The PDK used here is IHP SG13G2 with a modified .lib file: the timing, capacitance and power values were changed, while the .lef, .gds and wire RC files are unchanged. All results below are for the modified .lib, and differ from what the original PDK gives.

`src/rtl/mux_sweep_pkg.sv`:
```
// Shared types and helpers for the minterm MUX sweeper.
// Provides fold codes, FSM states, sizing constants and the fold function.
package mux_sweep_pkg;

    localparam int N_VARS  = 4;
    localparam int N_LINES = 8;

    typedef enum logic [1:0] {
        ZERO = 2'd0,
        ONE  = 2'd1,
        P    = 2'd2,
        NP   = 2'd3
    } fold_code_t;

    typedef enum logic [1:0] {
        IDLE,
        DRIVE,
        DONE
    } state_t;

    // m0 is the minterm with P=0, m1 the one with P=1 for the same Q,R,S.
    function automatic fold_code_t fold(input logic m0, input logic m1);
        fold_code_t c;
        c = ZERO;
        unique case ({m1, m0})
            2'b00: c = ZERO;
            2'b11: c = ONE;
            2'b10: c = P;
            2'b01: c = NP;
            default: c = ZERO;
        endcase
        return c;
    endfunction

    function automatic logic apply_code(input fold_code_t c, input logic p);
        logic v;
        v = 1'b0;
        unique case (c)
            ZERO: v = 1'b0;
            ONE:  v = 1'b1;
            P:    v = p;
            NP:   v = ~p;
            default: v = 1'b0;
        endcase
        return v;
    endfunction

endpackage

```
`src/rtl/mux_input_folder.sv`:
```
// Folds a 16-bit minterm mask into 8 MUX data-line codes and levels.
// Ports: mask_i (latched mask), var_p_i (current P), mux_data_o (lines A..H).
module mux_input_folder
    import mux_sweep_pkg::*;
(
    input  logic [2*N_LINES-1:0] mask_i,
    input  logic                 var_p_i,
    output logic [N_LINES-1:0]   mux_data_o
);

    fold_code_t codes [N_LINES];

    always_comb begin
        for (int j = 0; j < N_LINES; j++) begin
            codes[j]      = fold(mask_i[j], mask_i[j+N_LINES]);
            mux_data_o[j] = apply_code(codes[j], var_p_i);
        end
    end

endmodule

```
`src/rtl/minterm_mux_sweeper.sv`:
```
// Sweeps F(P,Q,R,S) through an external 8:1 MUX and captures Y per minterm.
// Ports: clk, rst_n (sync, active-low), start, minterm_mask -> mux_sel,
//   mux_data, var_p to the MUX; mux_y back; busy, done, captured,
//   mismatch_cnt, err status. Define MSWEEP_SELFCHECK_EN to compare Y
//   against the mask; otherwise mismatch_cnt and err read 0.
module minterm_mux_sweeper
    import mux_sweep_pkg::*;
#(
    parameter int unsigned SETTLE = 2
) (
    input  logic         clk,
    input  logic         rst_n,
    input  logic         start,
    input  logic [15:0]  minterm_mask,
    output logic [2:0]   mux_sel,
    output logic [7:0]   mux_data,
    output logic         var_p,
    input  logic         mux_y,
    output logic         busy,
    output logic         done,
    output logic [15:0]  captured,
    output logic [4:0]   mismatch_cnt,
    output logic         err
);

    localparam int unsigned CW = (SETTLE > 1) ? $clog2(SETTLE) : 1;
    localparam logic [CW-1:0] CNT_LAST = CW'(SETTLE - 1);

    state_t              state_q, state_d;
    logic [N_VARS-1:0]   idx_q, idx_d;
    logic [CW-1:0]       cnt_q, cnt_d;
    logic [15:0]         mask_q, mask_d;
    logic [15:0]         cap_q, cap_d;

`ifdef MSWEEP_SELFCHECK_EN
    logic [4:0]          mm_q, mm_d;
    logic                err_q, err_d;
`endif

    always_comb begin
        state_d = state_q;
        idx_d   = idx_q;
        cnt_d   = cnt_q;
        mask_d  = mask_q;
        cap_d   = cap_q;
`ifdef MSWEEP_SELFCHECK_EN
        mm_d    = mm_q;
        err_d   = err_q;
`endif
        unique case (state_q)
            IDLE: begin
                if (start) begin
                    mask_d  = minterm_mask;
                    cap_d   = '0;
                    idx_d   = '0;
                    cnt_d   = '0;
                    state_d = DRIVE;
`ifdef MSWEEP_SELFCHECK_EN
                    mm_d    = '0;
                    err_d   = 1'b0;
`endif
                end
            end
            DRIVE: begin
                if (cnt_q == CNT_LAST) begin
                    cnt_d        = '0;
                    cap_d[idx_q] = mux_y;
`ifdef MSWEEP_SELFCHECK_EN
                    if (mux_y != mask_q[idx_q] && mm_q != 5'd16)
                        mm_d = mm_q + 5'd1;
`endif
                    if (idx_q == 4'hF) begin
                        state_d = DONE;
`ifdef MSWEEP_SELFCHECK_EN
                        // include the final capture's compare
                        err_d   = (mm_d != 5'd0);
`endif
                    end else begin
                        idx_d = idx_q + 4'd1;
                    end
                end else begin
                    cnt_d = cnt_q + CW'(1);
                end
            end
            DONE: state_d = IDLE;
            default: state_d = IDLE;
        endcase
    end

    always_ff @(posedge clk) begin
        if (!rst_n) begin
            state_q <= IDLE;
            idx_q   <= '0;
            cnt_q   <= '0;
            mask_q  <= '0;
            cap_q   <= '0;
`ifdef MSWEEP_SELFCHECK_EN
            mm_q    <= '0;
            err_q   <= 1'b0;
`endif
        end else begin
            state_q <= state_d;
            idx_q   <= idx_d;
            cnt_q   <= cnt_d;
            mask_q  <= mask_d;
            cap_q   <= cap_d;
`ifdef MSWEEP_SELFCHECK_EN
            mm_q    <= mm_d;
            err_q   <= err_d;
`endif
        end
    end

    mux_input_folder u_folder (
        .mask_i     (mask_q),
        .var_p_i    (idx_q[3]),
        .mux_data_o (mux_data)
    );

    assign mux_sel  = idx_q[2:0];
    assign var_p    = idx_q[3];
    assign busy     = (state_q == DRIVE);
    assign done     = (state_q == DONE);
    assign captured = cap_q;

`ifdef MSWEEP_SELFCHECK_EN
    assign mismatch_cnt = mm_q;
    assign err          = err_q;
`else
    assign mismatch_cnt = 5'd0;
    assign err          = 1'b0;
`endif

endmodule

```
`config.mk`:
```
export PLATFORM = ihp-sg13g2
export DESIGN_NAME = minterm_mux_sweeper
export DESIGN_NICKNAME = d
export VERILOG_FILES = /design/src/rtl/mux_sweep_pkg.sv /design/src/rtl/mux_input_folder.sv /design/src/rtl/minterm_mux_sweeper.sv
export SDC_FILE = /design/constraint.sdc
export NUM_CORES = 1
export LEC_CHECK = 0
export BUFFER_PORTS_ARGS = -buffer_cell sg13g2_buf_2
export CORE_MARGIN = 24
export CORE_UTILIZATION = 45
export DETAILED_ROUTE_END_ITERATION = 16
export GPL_ROUTABILITY_DRIVEN = 0
export LIB_FILES = /design/modified/sg13g2_stdcell_typ_1p20V_25C.lib
export PLACE_DENSITY = 0.83
export SLEW_MARGIN = 25
export SYNTH_ARGS = -nofsm -noshare
export SYNTH_HDL_FRONTEND = slang
export SYNTH_SLANG_ARGS = --single-unit
```
`constraint.sdc`:
```
create_clock -name clk -period 1.5 [get_ports clk]
set_input_delay 0.075 -clock clk [delete_from_list [all_inputs] [get_ports clk]]
set_output_delay 0.075 -clock clk [all_outputs]
set_load 0.03 [all_outputs]
```
`ihp-sg13g2_excerpts/config.mk`:
```
# Some lines of ihp-sg13g2/config.mk
# The design's config.mk overrides what is set with ?=.
export DONT_USE_CELLS += \
sg13g2_lgcp_1 \
sg13g2_sighold \
sg13g2_slgcp_1 \
sg13g2_dfrbp_2
export CORE_MARGIN ?= 17.5
export PLACE_DENSITY ?= 0.65
export MIN_ROUTING_LAYER    ?= Metal2
export MAX_ROUTING_LAYER    ?= Metal5
```
`ihp-sg13g2_excerpts/tech.lef`:
```
# Some lines of ihp-sg13g2/lef/sg13g2_tech.lef
LAYER Metal1
  TYPE ROUTING ;
  DIRECTION HORIZONTAL ;
  PITCH 0.42 ;
  WIDTH 0.16 ;
END Metal1
LAYER Metal2
  TYPE ROUTING ;
  DIRECTION VERTICAL ;
  PITCH 0.48 ;
  WIDTH 0.20 ;
END Metal2
LAYER Metal3
  TYPE ROUTING ;
  DIRECTION HORIZONTAL ;
  PITCH 0.42 ;
  WIDTH 0.20 ;
END Metal3
LAYER Metal4
  TYPE ROUTING ;
  DIRECTION VERTICAL ;
  PITCH 0.48 ;
  WIDTH 0.20 ;
END Metal4
LAYER Metal5
  TYPE ROUTING ;
  DIRECTION HORIZONTAL ;
  PITCH 0.42 ;
  WIDTH 0.20 ;
END Metal5
# Some lines of ihp-sg13g2/lef/sg13g2_stdcell.lef
SITE CoreSite
  CLASS CORE ;
  SIZE 0.48 BY 3.78 ;
END CoreSite
```
`ihp-sg13g2_excerpts/setRC.tcl`:
```
# Some lines of ihp-sg13g2/setRC.tcl
# Resistance in kohm and capacitance in pF, per um of wire. Final timing uses extracted values instead.
set_layer_rc -layer Metal2 -resistance 2.53519E-03 -capacitance 1.69121E-04
set_layer_rc -layer Metal3 -resistance 1.54329E-03 -capacitance 1.82832E-04
set_layer_rc -layer Metal4 -resistance 6.31424E-04 -capacitance 1.66454E-04
set_layer_rc -layer Metal5 -resistance 6.84051E-04 -capacitance 8.57431E-05
set_wire_rc -signal -resistance 2.07259E-03 -capacitance 1.73072E-04
set_wire_rc -clock -resistance 2.48603E-03 -capacitance 1.44812E-04
```
`ihp-sg13g2_excerpts/modified/cells.lib`:
```
/* Modified .lib (not the original IHP SG13G2 values) */
/* An excerpt, not the whole library; the values are the modified ones that the flow read. Cells:
   for some kinds of gate, the type with the most total area after synthesis of run 1. It also
   covers part of the worst setup path after layout of run 1. Some of that path's arcs have their
   delay table, with only the index points near the path's slews and loads. Where several tables fit
   an arc's edges, the slowest sets its delay; tables that set no delay on this path are left out.
   Further tables are examples, with their first few index points only. Everything else is left out.
   */
/* /design/modified/sg13g2_stdcell_typ_1p20V_25C.lib (modified) */
library (sg13g2_stdcell_typ_1p20V_25C) {
  delay_model : table_lookup;
  capacitive_load_unit (1,pf);
  leakage_power_unit : "1pW";
  time_unit : "1ns";
  voltage_unit : "1V";
  input_threshold_pct_fall : 50;
  input_threshold_pct_rise : 50;
  nom_voltage : 1.2;
  output_threshold_pct_fall : 50;
  output_threshold_pct_rise : 50;
  slew_lower_threshold_pct_fall : 20;
  slew_lower_threshold_pct_rise : 20;
  slew_upper_threshold_pct_fall : 80;
  slew_upper_threshold_pct_rise : 80;
  power_lut_template (POWER_7x7ds1) {
    variable_1 : input_transition_time;
    variable_2 : total_output_net_capacitance;
  }
  lu_table_template (TIMING_DELAY_7x7ds1) {
    variable_1 : input_net_transition;
    variable_2 : total_output_net_capacitance;
  }
  power_lut_template (passive_POWER_7x1ds1) {
    variable_1 : input_transition_time;
  }
  cell (sg13g2_a21o_1) {
    area : 12.7008;
    pin (X) {
      direction : "output";
      function : "((A1*A2)+B1)";
      timing () {
        related_pin : "B1";
        timing_sense : positive_unate;
        timing_type : combinational;
        when : "(A1 * !A2)";
        cell_fall (TIMING_DELAY_7x7ds1) {
          index_1 ("0.0966, 0.174");
          index_2 ("0.001, 0.0234");
          values ( \
            "0.238973, 0.365693", \
            "0.285008, 0.414691" \
          );
        }
      }
    }
    pin (A1) {
      direction : "input";
      capacitance : 0.00241865;
    }
    pin (A2) {
      direction : "input";
      capacitance : 0.00249853;
    }
    pin (B1) {
      direction : "input";
      capacitance : 0.00234215;
    }
  }
  cell (sg13g2_a21oi_1) {
    area : 9.072;
    cell_leakage_power : 73.2653;
    pin (Y) {
      direction : "output";
      function : "!((A1*A2)+B1)";
      timing () {
        related_pin : "A1";
        timing_sense : negative_unate;
        timing_type : combinational;
        cell_fall (TIMING_DELAY_7x7ds1) {
          index_1 ("0.0186, 0.0966");
          index_2 ("0.001, 0.0234");
          values ( \
            "0.077, 0.26184", \
            "0.133834, 0.34376" \
          );
        }
      }
      internal_power () {
        related_pin : "B1";
        rise_power (POWER_7x7ds1) {
          index_1 ("0.0186, 0.0966");
          index_2 ("0.001, 0.0234, 0.039");
          values ( \
            "0.00160949, 0.00193062, 0.00190099", \
            "0.00156683, 0.00175201, 0.00178648" \
          );
        }
      }
    }
    pin (A1) {
      direction : "input";
      capacitance : 0.00268239;
    }
    pin (A2) {
      direction : "input";
      capacitance : 0.00271405;
    }
    pin (B1) {
      direction : "input";
      capacitance : 0.00256168;
    }
  }
  cell (sg13g2_a21oi_2) {
    area : 14.5152;
    pin (Y) {
      direction : "output";
      function : "!((A1*A2)+B1)";
      timing () {
        related_pin : "A2";
        timing_sense : negative_unate;
        timing_type : combinational;
        cell_rise (TIMING_DELAY_7x7ds1) {
          index_1 ("0.0186, 0.0966");
          index_2 ("0.001, 0.0468");
          values ( \
            "0.099441, 0.36216", \
            "0.15317, 0.426769" \
          );
        }
      }
    }
    pin (A1) {
      direction : "input";
      capacitance : 0.00517361;
    }
    pin (A2) {
      direction : "input";
      capacitance : 0.00541145;
    }
    pin (B1) {
      direction : "input";
      capacitance : 0.0050197;
    }
  }
  cell (sg13g2_and2_1) {
    area : 9.072;
    cell_leakage_power : 71.5572;
    pin (X) {
      direction : "output";
      function : "(A*B)";
      timing () {
        related_pin : "A";
        timing_sense : positive_unate;
        timing_type : combinational;
        cell_rise (TIMING_DELAY_7x7ds1) {
          index_1 ("0.0186, 0.0966, 0.174");
          index_2 ("0.001, 0.0234, 0.039");
          values ( \
            "0.0888387, 0.18101, 0.239572", \
            "0.131973, 0.225448, 0.283908", \
            "0.160279, 0.254861, 0.313624" \
          );
        }
      }
    }
    pin (A) {
      direction : "input";
      capacitance : 0.00277139;
    }
    pin (B) {
      direction : "input";
      capacitance : 0.00276437;
    }
  }
  cell (sg13g2_buf_1) {
    area : 7.2576;
    cell_leakage_power : 75.0156;
    pin (X) {
      direction : "output";
      function : "A";
    }
    pin (A) {
      direction : "input";
      capacitance : 0.00194652;
    }
  }
  cell (sg13g2_buf_2) {
    area : 9.072;
    pin (X) {
      direction : "output";
      function : "A";
      timing () {
        related_pin : "A";
        timing_sense : positive_unate;
        timing_type : combinational;
        cell_rise (TIMING_DELAY_7x7ds1) {
          index_1 ("0.174, 0.3294");
          index_2 ("0.001, 0.0468");
          values ( \
            "0.160117, 0.258983", \
            "0.207797, 0.312415" \
          );
        }
      }
    }
    pin (A) {
      direction : "input";
      capacitance : 0.00225256;
    }
  }
  cell (sg13g2_dfrbpq_1) {
    area : 48.9888;
    cell_leakage_power : 234.837;
    pin (Q) {
      direction : "output";
      function : "IQ";
    }
    pin (CLK) {
      direction : "input";
      capacitance : 0.00227114;
      internal_power () {
        rise_power (passive_POWER_7x1ds1) {
          index_1 ("0.0186, 0.0966");
          values ( \
            "0.00916884, 0.00884821" \
          );
        }
      }
    }
    pin (D) {
      direction : "input";
      capacitance : 0.00116409;
    }
    pin (RESET_B) {
      direction : "input";
      capacitance : 0.00417106;
    }
    ff (IQ,IQN) {
      clear : "RESET_B'";
      clocked_on : "CLK";
      next_state : "D";
    }
  }
  cell (sg13g2_dfrbpq_2) {
    area : 50.8032;
    pin (Q) {
      direction : "output";
      function : "IQ";
      timing () {
        related_pin : "CLK";
        timing_sense : non_unate;
        timing_type : rising_edge;
        cell_fall (TIMING_DELAY_7x7ds1) {
          index_1 ("0.0186, 0.0966");
          index_2 ("0.001, 0.0468");
          values ( \
            "0.256866, 0.35292", \
            "0.314734, 0.410678" \
          );
        }
      }
    }
    pin (CLK) {
      direction : "input";
      capacitance : 0.00227883;
    }
    pin (D) {
      direction : "input";
      capacitance : 0.00116709;
    }
    pin (RESET_B) {
      direction : "input";
      capacitance : 0.00420719;
    }
    ff (IQ,IQN) {
      clear : "RESET_B'";
      clocked_on : "CLK";
      next_state : "D";
    }
  }
  cell (sg13g2_inv_1) {
    area : 5.4432;
    cell_leakage_power : 33.3917;
    pin (Y) {
      direction : "output";
      function : "!(A)";
      timing () {
        related_pin : "A";
        timing_sense : negative_unate;
        timing_type : combinational;
        cell_rise (TIMING_DELAY_7x7ds1) {
          index_1 ("0.0186, 0.0966, 0.174");
          index_2 ("0.001, 0.0234");
          values ( \
            "0.0320809, 0.132439", \
            "0.0621401, 0.198711", \
            "0.0771565, 0.251207" \
          );
        }
      }
    }
    pin (A) {
      direction : "input";
      capacitance : 0.00306817;
    }
  }
  cell (sg13g2_mux2_1) {
    area : 18.144;
    cell_leakage_power : 177.364;
    pin (X) {
      direction : "output";
      function : "(!S*A0)+(S*A1)";
      timing () {
        related_pin : "A0";
        timing_sense : positive_unate;
        timing_type : combinational;
        cell_rise (TIMING_DELAY_7x7ds1) {
          index_1 ("0.0186, 0.0966");
          index_2 ("0.001, 0.0234, 0.039");
          values ( \
            "0.117421, 0.222382, 0.288357", \
            "0.170204, 0.27566, 0.341778" \
          );
        }
      }
    }
    pin (A0) {
      direction : "input";
      capacitance : 0.00294738;
    }
    pin (A1) {
      direction : "input";
      capacitance : 0.00305769;
    }
    pin (S) {
      direction : "input";
      capacitance : 0.00535333;
    }
  }
  cell (sg13g2_nand2_1) {
    area : 7.2576;
    cell_leakage_power : 37.373;
    pin (Y) {
      direction : "output";
      function : "!(A*B)";
      internal_power () {
        related_pin : "B";
        rise_power (POWER_7x7ds1) {
          index_1 ("0.0186, 0.0966, 0.174");
          index_2 ("0.001, 0.0234, 0.039");
          values ( \
            "0.00249359, 0.0026822, 0.00265065", \
            "0.00229858, 0.00250818, 0.00251482", \
            "0.0024473, 0.00242935, 0.00247679" \
          );
        }
      }
    }
    pin (A) {
      direction : "input";
      capacitance : 0.00282821;
    }
    pin (B) {
      direction : "input";
      capacitance : 0.00291856;
    }
  }
  cell (sg13g2_nand2b_2) {
    area : 14.5152;
    pin (Y) {
      direction : "output";
      function : "!(!A_N*B)";
      timing () {
        related_pin : "A_N";
        timing_sense : positive_unate;
        timing_type : combinational;
        cell_fall (TIMING_DELAY_7x7ds1) {
          index_1 ("0.0186, 0.0966");
          index_2 ("0.001, 0.0468");
          values ( \
            "0.142321, 0.318114", \
            "0.206834, 0.383006" \
          );
        }
      }
    }
    pin (A_N) {
      direction : "input";
      capacitance : 0.00215569;
    }
    pin (B) {
      direction : "input";
      capacitance : 0.00550335;
    }
  }
  cell (sg13g2_nor2_1) {
    area : 7.2576;
    cell_leakage_power : 34.8279;
    pin (Y) {
      direction : "output";
      function : "!(A+B)";
      timing () {
        related_pin : "A";
        timing_sense : negative_unate;
        timing_type : combinational;
        cell_rise (TIMING_DELAY_7x7ds1) {
          index_1 ("0.0186, 0.0966, 0.174");
          index_2 ("0.001, 0.0234");
          values ( \
            "0.0440453, 0.181563", \
            "0.0688911, 0.214242", \
            "0.0823914, 0.242756" \
          );
        }
      }
    }
    pin (A) {
      direction : "input";
      capacitance : 0.00304068;
    }
    pin (B) {
      direction : "input";
      capacitance : 0.00291906;
    }
  }
  cell (sg13g2_o21ai_1) {
    area : 9.072;
    cell_leakage_power : 74.7176;
    pin (Y) {
      direction : "output";
      function : "!((A1+A2)*B1)";
      timing () {
        related_pin : "A1";
        timing_sense : negative_unate;
        timing_type : combinational;
        cell_rise (TIMING_DELAY_7x7ds1) {
          index_1 ("0.0186, 0.0966, 0.174");
          index_2 ("0.001, 0.0234");
          values ( \
            "0.0949149, 0.31755", \
            "0.135395, 0.363565", \
            "0.161715, 0.402946" \
          );
        }
      }
    }
    pin (A1) {
      direction : "input";
      capacitance : 0.00333783;
    }
    pin (A2) {
      direction : "input";
      capacitance : 0.00330719;
    }
    pin (B1) {
      direction : "input";
      capacitance : 0.00317753;
    }
  }
  cell (sg13g2_or2_1) {
    area : 9.072;
    cell_leakage_power : 75.8307;
    pin (X) {
      direction : "output";
      function : "(A+B)";
      timing () {
        related_pin : "A";
        timing_sense : positive_unate;
        timing_type : combinational;
        cell_rise (TIMING_DELAY_7x7ds1) {
          index_1 ("0.0186, 0.0966");
          index_2 ("0.001, 0.0234, 0.039");
          values ( \
            "0.0586214, 0.127235, 0.172405", \
            "0.0972716, 0.166429, 0.211655" \
          );
        }
      }
    }
    pin (A) {
      direction : "input";
      capacitance : 0.00251812;
    }
    pin (B) {
      direction : "input";
      capacitance : 0.00234306;
    }
  }
  cell (sg13g2_tiehi) {
    area : 7.2576;
    cell_leakage_power : 33.0977;
    pin (L_HI) {
      direction : "output";
      function : "1";
    }
  }
}
```
# results with the modified .lib
# Use of the excerpt's cells after synthesis of run 1

Cells by type:

| library cell     | number | total area (um2) |
|---|---|---|
| dfrbpq_1         | 39     | 1910.6 |
| nand2_1          | 52     | 377.4 |
| a21oi_1          | 29     | 263.1 |
| o21ai_1          | 22     | 199.6 |
| a21o_1           | 14     | 177.8 |
| mux2_1           | 8      | 145.2 |
| buf_1            | 15     | 108.9 |
| a21oi_2          | 4      | 58.1 |
| nor2_1           | 7      | 50.8 |
| nand2b_2         | 3      | 43.5 |
| and2_1           | 4      | 36.3 |
| or2_1            | 3      | 27.2 |
| buf_2            | 2      | 18.1 |
| inv_1            | 3      | 16.3 |
| tiehi            | 1      | 7.3 |
| other types (12) | 29     | 346.6 |
| all cells        | 235    | 3786.7 |

# Slew, load and delay along the final worst setup path of run 1

Loads are pin plus wire capacitance. Wire resistance can move a delay away from a plain table lookup.

Path type: register -> register
Launch clock arrival: 0.3185 ns

Arcs:

| library cell | timing arc | edge in and out | wire delay to the input (ns) | input transition (ns) | fanout | load capacitance (pF) | arc delay (ns) |
|---|---|---|---|---|---|---|---|
| dfrbpq_2     | CLK to Q   | rise to fall    | 0.0000                       | 0.0600                | 5      | 0.0140                | 0.3147 |
| nand2b_2     | A_N to Y   | fall to fall    | 0.0000                       | 0.0530                | 2      | 0.0124                | 0.2146 |
| a21oi_2      | A2 to Y    | fall to rise    | 0.0001                       | 0.0918                | 4      | 0.0263                | 0.3006 |
| buf_2        | A to X     | rise to rise    | 0.0006                       | 0.2642                | 5      | 0.0216                | 0.2337 |
| a21oi_1      | A1 to Y    | rise to fall    | 0.0003                       | 0.0830                | 1      | 0.0028                | 0.1400 |
| a21o_1       | B1 to X    | fall to fall    | 0.0000                       | 0.0980                | 1      | 0.0040                | 0.2567 |

Data arrival time: 1.7799 ns
Required time: 1.6316 ns
Path slack: -0.1483 ns

# results with the modified .lib
==> reports/qor.yml, run 1 <==
synthFlopType: "dfrbpq_1"
io_pins: 56
syn-cell-area_um2: 3790
synthMuxAreaShare: 0.0383
cts_buffers: 9
synthTopCellsByCount: "nand2_1, dfrbpq_1, a21oi_1"
crit_chain: "nand2b_2 > a21oi_2 > buf_2 > a21oi_1 > a21o_1"
rr_worst_depth: 5
post-place-ws_ns: -0.188
die_y_um: 140
path_class: "reg -> reg"
syn-instance-count: 235
grt_overflow: 0
synth_area_leaders: "dfrbpq_1, nand2_1, a21oi_1"
power_per_cell_area_nw_per_um2: 371
rsz0062_at_grt: "true"
drv_fanout: 0
grt_pass1_wl_um: 12700
clkSlewWorstSetupHoldPaths_ns: 0.06
reg2reg_slack_ns: -0.15
via_per_inst: 5.14
clock_sinks: 39
synth_xor_xnor_area_share: 0
h-tree-depth: 3
synth_top_area_share: 0.505
arrival_ns: 1.78
syn_area_per_cell_um2: 16.1
clock_latency_ns: 0.32
cp-end-kind: "flop"
area_delta_synth_final_pct: 32.0
slew_viol_final: 0
violations: "setup timing"
dp.cells: 351
postCtsHoldBufs: 0
fin_tns_setup_ns: -1.94
drt_iter0_drc: 93
die_area_um2: 19500
grt_max_degree: 9
peakVddDrop_mv: 2.47
required_ns: 1.63
min_path_cells: 3
synth_compound_area_frac: 0.188
crit_fanout: 5
hold_start: "minterm_mask[10]"
setup_viol: 17
slew_headroom: 0.895
cpMaxStageDelayCell: "dfrbpq_2"
yosys.area.top_type: "dfrbpq_1"
synth_cell_type_count: 27
synth-simple-area-share: 0.197
wl_per_cell_um: 22.5
io_buffer_count: 49
start_util: 0.475
vias: 1913
diodes: 0
yosysWarnings: 1
yosysMostFrequentCell: "nand2_1"
fp.coreArea_um2: 7970
dpl.hpwl_um: 6550
finalWorstSetupSlack_ns: -0.148
post_layout_nonfiller_instances: 372
ys_seq_elements: 39
routed_wl_um: 8390
drv_cap: 0
worstMarginPinSlew_ns: 0.264
synth_comb_area_leader: "simple AND/OR/NAND/NOR gates"
cts_root_buffer: "buf_4"
yosysSeqAreaShare: 0.505
whs_endpoint: "mask_q[10]"
drive_gt1_frac: 0.280
post-route-period-util: 1.10
well_tap_count: 0
rr_startpoint: "state_q[0]"
antenna_found_initial: 0
drtPass1Iterations: 5
hp-class: "in -> reg"
cp-start-kind: "flop"
fin_crit_ns: 1.65
p_leak_nw: 120
final_nets: 387
drtAntennaViolNets: 0
rows: 23
post-route-drc-count: 0
cts_tree: "done"
status: "complete, but fails checks"
finClkSkew_ns: 0.0107
final_util: 0.627
fmax_mhz: 607
track_usage: 0.0598
grt_pass1_vias: 1950
clk_path_buf_depth: 2
die_w_um: 140
startpoint: "state_q[0]"
hold_viol: 0
r2r-end: "captured[6]"
nFillCells: 425
worst_path_largest_cell_delay_ns: 0.31
## registers in the layout, indices dropped and copies added, names as in the netlist
register  flops
cnt_q         1
mask_q       16
idx_q         4
captured     16
state_q       2
## worst max path at each step
stage,endpoint,slack (ns)
2_1_floorplan,captured[15],-0.17
3_3_place_gp,captured[0],-0.07
3_5_place_dp,captured[10],-0.19
4_1_cts,captured[1],-0.13
5_1_grt,captured[4],-0.25
6_report,captured[6],-0.15
## worst max-delay path, delay by kind of cell (launching register included)
kind,cells,cell delay (ns)
compound gates,3,0.70
flops,1,0.31
buf+inv,1,0.23
simple gates,1,0.21
## power breakdown
| group | switching, mW | internal (mW) |
|---|---|---|
| Clock | 0.222 | 0.229 |
| Combinational | 0.127 | 0.0700 |
| Sequential | 0.0109 | 1.19 |
| Total | 0.360 | 1.49 |
## stage by stage
stage	cell area [µm²]	power, mW	hold WS, ns
2_1_floorplan	4150	1.35	0.276
3_3_place_gp	4660	1.39	0.377
3_5_place_dp	4660	1.40	0.382
4_1_cts	4910	1.85	0.0368
5_1_grt	5000	1.93	0.0418
6_report	5000	1.85	0.0496
## cells in the final DEF (no fill, tap or decap)
cell	count
nor2_1	7
nand2_1	50
nand2_2	3
nand3_1	5
nor2b_1	2
mux2_1	8
nand4_1	5
a21o_1	14
buf_2	61
and2_1	2
nor3_1	1
o21ai_1	22
and2_2	2
a21oi_1	22
nor2_2	3
nand2b_2	3
nand2b_1	3
a21oi_2	11
tielo	6
tiehi	39
buf_8	2
dfrbpq_2	6
nor2b_2	1
or2_1	3
a221oi_1	1
buf_1	42
dfrbpq_1	33
inv_1	3
buf_4	12
## kinds of logic (layout without fill, tap and decap cells)
family,after synthesis,in the layout
AO/OA/AOI/OAI,70,70
buffers and inverters,26,120
flip-flops,39,39
multiplexers,8,8
other,2,45
AND/OR/NAND/NOR,90,90
## repair_timing
item,in CTS,in global routing
setup buffers,2,4
pin swaps,3,4
setup endpoints to repair,24,45
gates resized for setup,11,18
## cell type report
class | count | area, µm² | area share
clock buffers | 16 | 183 | 0.0367
inverters | 3 | 16.3 | 0.00327
multi-input cells | 168 | 1650 | 0.331
flip-flops and latches | 39 | 1920 | 0.385
tie cells | 45 | 327 | 0.0654
repair buffers | 101 | 896 | 0.179
## metal layers
layer / routed length, µm / track usage / share of wire
Metal2: 4620 / 0.158 / 0.55
Metal5: 0 / 0 / 0
Metal3: 3590 / 0.0889 / 0.43
Metal4: 171 / 0 / 0.020
Power figures use the tool's default switching activity.
==> run 2: changes to the inputs <==
Settings changed: PLACE_DENSITY 0.83 to 0.82, SETUP_SLACK_MARGIN set to 0.5.
# results with the modified .lib
==> run 2 against run 1 <==
Die area did not move. Cell area rose by 19%. Clock skew rose by 0.0066 ns. The run still ends with setup timing unresolved. Largest power group unchanged.
==> reports/qor.yml, run 2 (synthesized netlist as in run 1, its figures left out) <==
path_class: "reg -> reg"
post-route-drc-count: 0  # unchanged
worstMarginPinSlew_ns: 0.433  # +0.169 ns
grt_pass1_vias: 2142  # +9.8%
rows: 23  # unchanged
dpl_cell_area_um2: 4770  # +2.3%
finClkSkew_ns: 0.0173  # +0.00657 ns
required_ns: 1.60  # -0.03 ns
start_util: 0.475  # unchanged
drv_fanout: 0  # unchanged
p_leak_nw: 111  # -7.2%
violations: "setup timing"
status: "complete, but fails checks"
cts_tree: "done"
drtPass1Iterations: 4  # -1
power_per_cell_area_nw_per_um2: 329  # -11%
cp-end-kind: "flop"
finalPower_mw: 1.96  # +6.1%
h-tree-depth: 3  # unchanged
wl_metal2_um: 5490  # +19%
track_usage: 0.0653  # +0.00556
rsz0062_at_grt: "true"
fp.coreArea_um2: 7970  # unchanged
drive_gt1_frac: 0.462  # +0.182
die_y_um: 140  # unchanged
drv_cap: 0  # unchanged
postCtsHoldBufs: 0  # unchanged
final_util: 0.749  # +0.122
antenna_found_initial: 0  # unchanged
clock_latency_ns: 0.32  # about the same
slew_headroom: 0.827  # -0.0673
slew_viol_final: 0  # unchanged
die_w_um: 140  # unchanged
clock_sinks: 39  # unchanged
clkSlewWorstSetupHoldPaths_ns: 0.07  # about the same
via_per_inst: 5.93  # +15%
wl_metal4_um: 1150  # +570%
wl_metal3_um: 4380  # +22%
hp-class: "in -> reg"
grt_overflow: 0  # unchanged
finalWorstSetupSlack_ns: -0.349  # -0.201 ns
fin_area_um2: 5970  # +19%
drt_iter0_drc: 216  # +130%
hold_viol: 0  # unchanged
grt_pass1_wl_um: 14300  # +13%
cts_root_buffer: "buf_4"
setup_viol: 22  # +5
io_buffer_count: 49  # unchanged
peakVddDrop_mv: 3.55  # +44%
fmax_mhz: 541  # -11%
final_nets: 409  # +5.7%
layout_commonest_cell: "buf_2"
drtAntennaViolNets: 0  # unchanged
wl_per_cell_um: 28.1  # +25%
grt_max_degree: 9  # unchanged
cp-start-kind: "flop"
io_pins: 56  # unchanged
cts_buffers: 9  # unchanged
fin_tns_setup_ns: -3.90  # -1.96 ns
die_area_um2: 19500  # unchanged
clk_path_buf_depth: 2  # unchanged
post-route-period-util: 1.23  # +0.134
layout_common_cells: "buf_2, buf_1, tiehi"
area_delta_synth_final_pct: 57.7
vias: 2338  # +22%
dpl.hpwl_um: 6430  # -1.8%
crit_fanout: 5  # unchanged
fin_crit_ns: 1.85  # +0.201 ns
routed_wl_um: 11100  # +32%
diodes: 0  # unchanged
well_tap_count: 0  # unchanged
arrival_ns: 1.95  # +0.17 ns
-- run 2: layout make-up --
class                      instances  area [µm²]
fill                             300        2000
multi-input combinational        168        1890
tie                               45         327
clock buffer                      16         183
inverter                           3        16.3
sequential                        39        1920
timing repair buffer             123        1630
-- run 2: what timing repair did --
action,in CTS,in global routing
gates resized for setup,84,44
setup buffers,19,6
gates cloned,0,0
endpoints found under the setup margin,53,53
pin swaps,28,24
-- run 2: worst paths after layout --
path                        start            to  slack (ns)  cells after the start
setup reg to reg       state_q[0]  captured[15]       -0.35                      5
hold reg to reg         mask_q[3]     mask_q[3]        0.52                      2
hold / removal    minterm_mask[0]     mask_q[0]        0.06                      3
setup / recovery       state_q[0]  captured[15]       -0.35                      5
-- run 2: report_power, final --
group	total [mW]	internal (mW)	switching, mW
Clock	0.461	0.229	0.232
Combinational	0.295	0.130	0.166
Sequential	1.21	1.19	0.0153
Total	1.96	1.55	0.413
-- run 2: stage by stage --
step,setup WS [ns],cells,hold slack [ns]
2_1_floorplan,-0.161,278,0.272
3_3_place_gp,-0.0717,353,0.379
3_5_place_dp,-0.136,353,0.386
4_1_cts,-0.128,388,0.0429
5_1_grt,-0.378,394,0.0391
6_report,-0.349,394,0.0557
-- run 2: critical path: stages, from the launching register on --
cell and delay, ns:
dfrbpq_2 0.35, nand2b_2 0.24, buf_1 0.15, a221oi_1 0.45, nand2b_1 0.30, a21oi_1 0.15
-- run 2: per-layer routing --
layer	part of all wire	vias to the layer above	track usage
Metal2	0.50	1057	0.173
Metal1	-	1091	-
Metal4	0.10	10	0.00284
Metal5	0.0060	-	0
Metal3	0.40	180	0.0949
==> run 3: changes to the inputs <==
Settings changed: REMOVE_ABC_BUFFERS set to 1.
# results with the modified .lib
==> run 3 against run 2 <==
The run still ends with setup timing unresolved. Critical path depth fell by 1. Die area did not move. Clock power fell by 10%. Routed wire length rose by 21%. Combinational power rose by 24%. Clock skew fell by 0.011 ns. Register-to-register slack got worse by 0.14 ns. First-iteration DRC count fell by 4.6%. Sequential share of layout area fell by 1.9 points.
==> reports/qor.yml, run 3 (synthesized netlist as in run 1, its figures left out) <==
final_nets: 428  # +4.6%
area_delta_synth_final_pct: 67.5
layout_common_cells: "buf_2, buf_1, tiehi"
dpl_cell_area_um2: 4670  # -2.0%
drv_fanout: 0  # unchanged
layout_commonest_cell: "buf_2"
hold_viol: 0  # unchanged
seqCellArea_um2: 1920  # unchanged
nFillCells: 255  # -15%
via_per_inst: 6.15  # +3.7%
swShare: 0.216  # +0.00551
dpl.hpwl_um: 6630  # +3.2%
clk_path_buf_depth: 2  # unchanged
peakVddDrop_mv: 3.75  # +5.6%
wl_metal4_um: 1430  # +24%
io_buffer_count: 49  # unchanged
clock_sinks: 39  # unchanged
post_layout_nonfiller_instances: 407  # +3.3%
cts_tree: "done"
post-route-drc-count: 0  # unchanged
power_switching_mw: 0.429  # +3.8%
drive_gt1_frac: 0.452  # -0.00984
finalPower_mw: 1.99  # +1.2%
dp.cells: 353  # unchanged
worstMarginPinSlew_ns: 0.411  # -0.0224 ns
p_int_mw: 1.56  # +0.48%
cp-end-kind: "flop"
p_leak_nw: 108  # -3.4%
diodes: 0  # unchanged
vias: 2504  # +7.1%
wl_metal3_um: 5080  # +16%
clkSlewWorstSetupHoldPaths_ns: 0.06  # about the same
top_layer: "Metal5"
grt_pass1_wl_um: 16300  # +14%
postCtsHoldBufs: 0  # unchanged
drtPass1Iterations: 4  # unchanged
violations: "setup timing"
wl_per_cell_um: 33.0  # +17%
status: "complete, but fails checks"
fin_tns_setup_ns: -7.42  # -3.52 ns
cts_buffers: 9  # unchanged
clock_latency_ns: 0.30  # -0.02 ns
die_w_um: 140  # unchanged
fin_crit_ns: 1.99  # +0.140 ns
cts_root_buffer: "buf_4"
io_pins: 56  # unchanged
crit_fanout: 5  # unchanged
seqPwrFrac: 0.608  # -0.007
start_util: 0.475  # unchanged
fp.coreArea_um2: 7970  # unchanged
wl_metal2_um: 6840  # +25%
well_tap_count: 0  # unchanged
arrival_ns: 2.05  # +0.10 ns
hp-class: "in -> reg"
setup_viol: 47  # +110%
grt_overflow: 0  # unchanged
combPwrFrac: 0.184  # +0.034
track_usage: 0.0751  # +0.00973
finalWorstSetupSlack_ns: -0.489  # -0.140 ns
required_ns: 1.57  # -0.03 ns
cp-start-kind: "flop"
slew_viol_final: 0  # unchanged
die_y_um: 140  # unchanged
rows: 23  # unchanged
grt_pass1_vias: 2328  # +8.7%
post-route-period-util: 1.33  # +0.0932
antenna_found_initial: 0  # unchanged
rsz0062_at_grt: "true"
multiInputGateArea_um2: 1870  # -1.3%
power_per_cell_area_nw_per_um2: 313  # -4.7%
post-place-ws_ns: -0.0975  # +0.0386 ns
clkPwrFrac: 0.208  # -0.027
routed_wl_um: 13400  # +21%
drtAntennaViolNets: 0  # unchanged
fmax_mhz: 503  # -7.0%
fin_area_um2: 6340  # +6.2%
path_class: "reg -> reg"
die_area_um2: 19500  # unchanged
drv_cap: 0  # unchanged
grt_max_degree: 9  # unchanged
slew_headroom: 0.836  # +0.00894
drt_iter0_drc: 206  # -4.6%
finClkSkew_ns: 0.00617  # -0.0111 ns
h-tree-depth: 3  # unchanged
run 3: critical path, stage by stage, from the launching register on:
cell	delay, ns
dfrbpq_2	0.37
nand4_1	0.38
a221oi_1	0.55
nand2b_1	0.28
a21oi_1	0.17
run 3: per-layer routing:
layer | up-vias | global-route usage
Metal5 | - | 0
Metal4 | 6 | 0.00758
Metal3 | 177 | 0.101
Metal2 | 1201 | 0.205
Metal1 | 1120 | -
run 3: timing repair:
action,in CTS,in global routing
gates resized for setup,115,61
setup endpoints to repair,53,53
setup buffers,22,22
gates cloned,0,0
pin swaps,45,42
run 3: final timing paths:
kind	start	endpoint	slack, ns	cells after the start
max	idx_q[2]	captured[15]	-0.49	4
min reg2reg	mask_q[3]	mask_q[3]	0.55	2
min	minterm_mask[3]	mask_q[3]	0.07	3
max reg2reg	idx_q[2]	captured[15]	-0.49	4
run 3: metrics by stage:
| step | hold slack (ns) | util |
|---|---|---|
| finish | 0.0714 | 0.796 |
| global route | 0.0395 | 0.796 |
| CTS | 0.0427 | 0.714 |
| detailed placement | 0.384 | 0.586 |
| global placement | 0.375 | 0.586 |
| floorplan | 0.198 | - |
run 3: area by class of cell:
cell class / count / share of cell area
tie cells: 45 / 0.0515
flip-flops and latches: 39 / 0.303
inverters: 3 / 0.00258
repair buffers: 142 / 0.327
clock buffers: 10 / 0.0220
multi-input cells: 168 / 0.294
run 3: power by group through the flow:
| stage | Sequential [mW] | Clock (mW) | Combinational, mW |
|---|---|---|---|
| 6_report | 1.21 | 0.413 | 0.366 |
| 5_1_grt | 1.21 | 0.458 | 0.385 |
| 4_1_cts | 1.21 | 0.402 | 0.261 |
| 3_5_place_dp | 1.22 | 0 | 0.181 |
| 3_3_place_gp | 1.22 | 0 | 0.176 |
| 2_1_floorplan | 1.23 | 0 | 0.0963 |
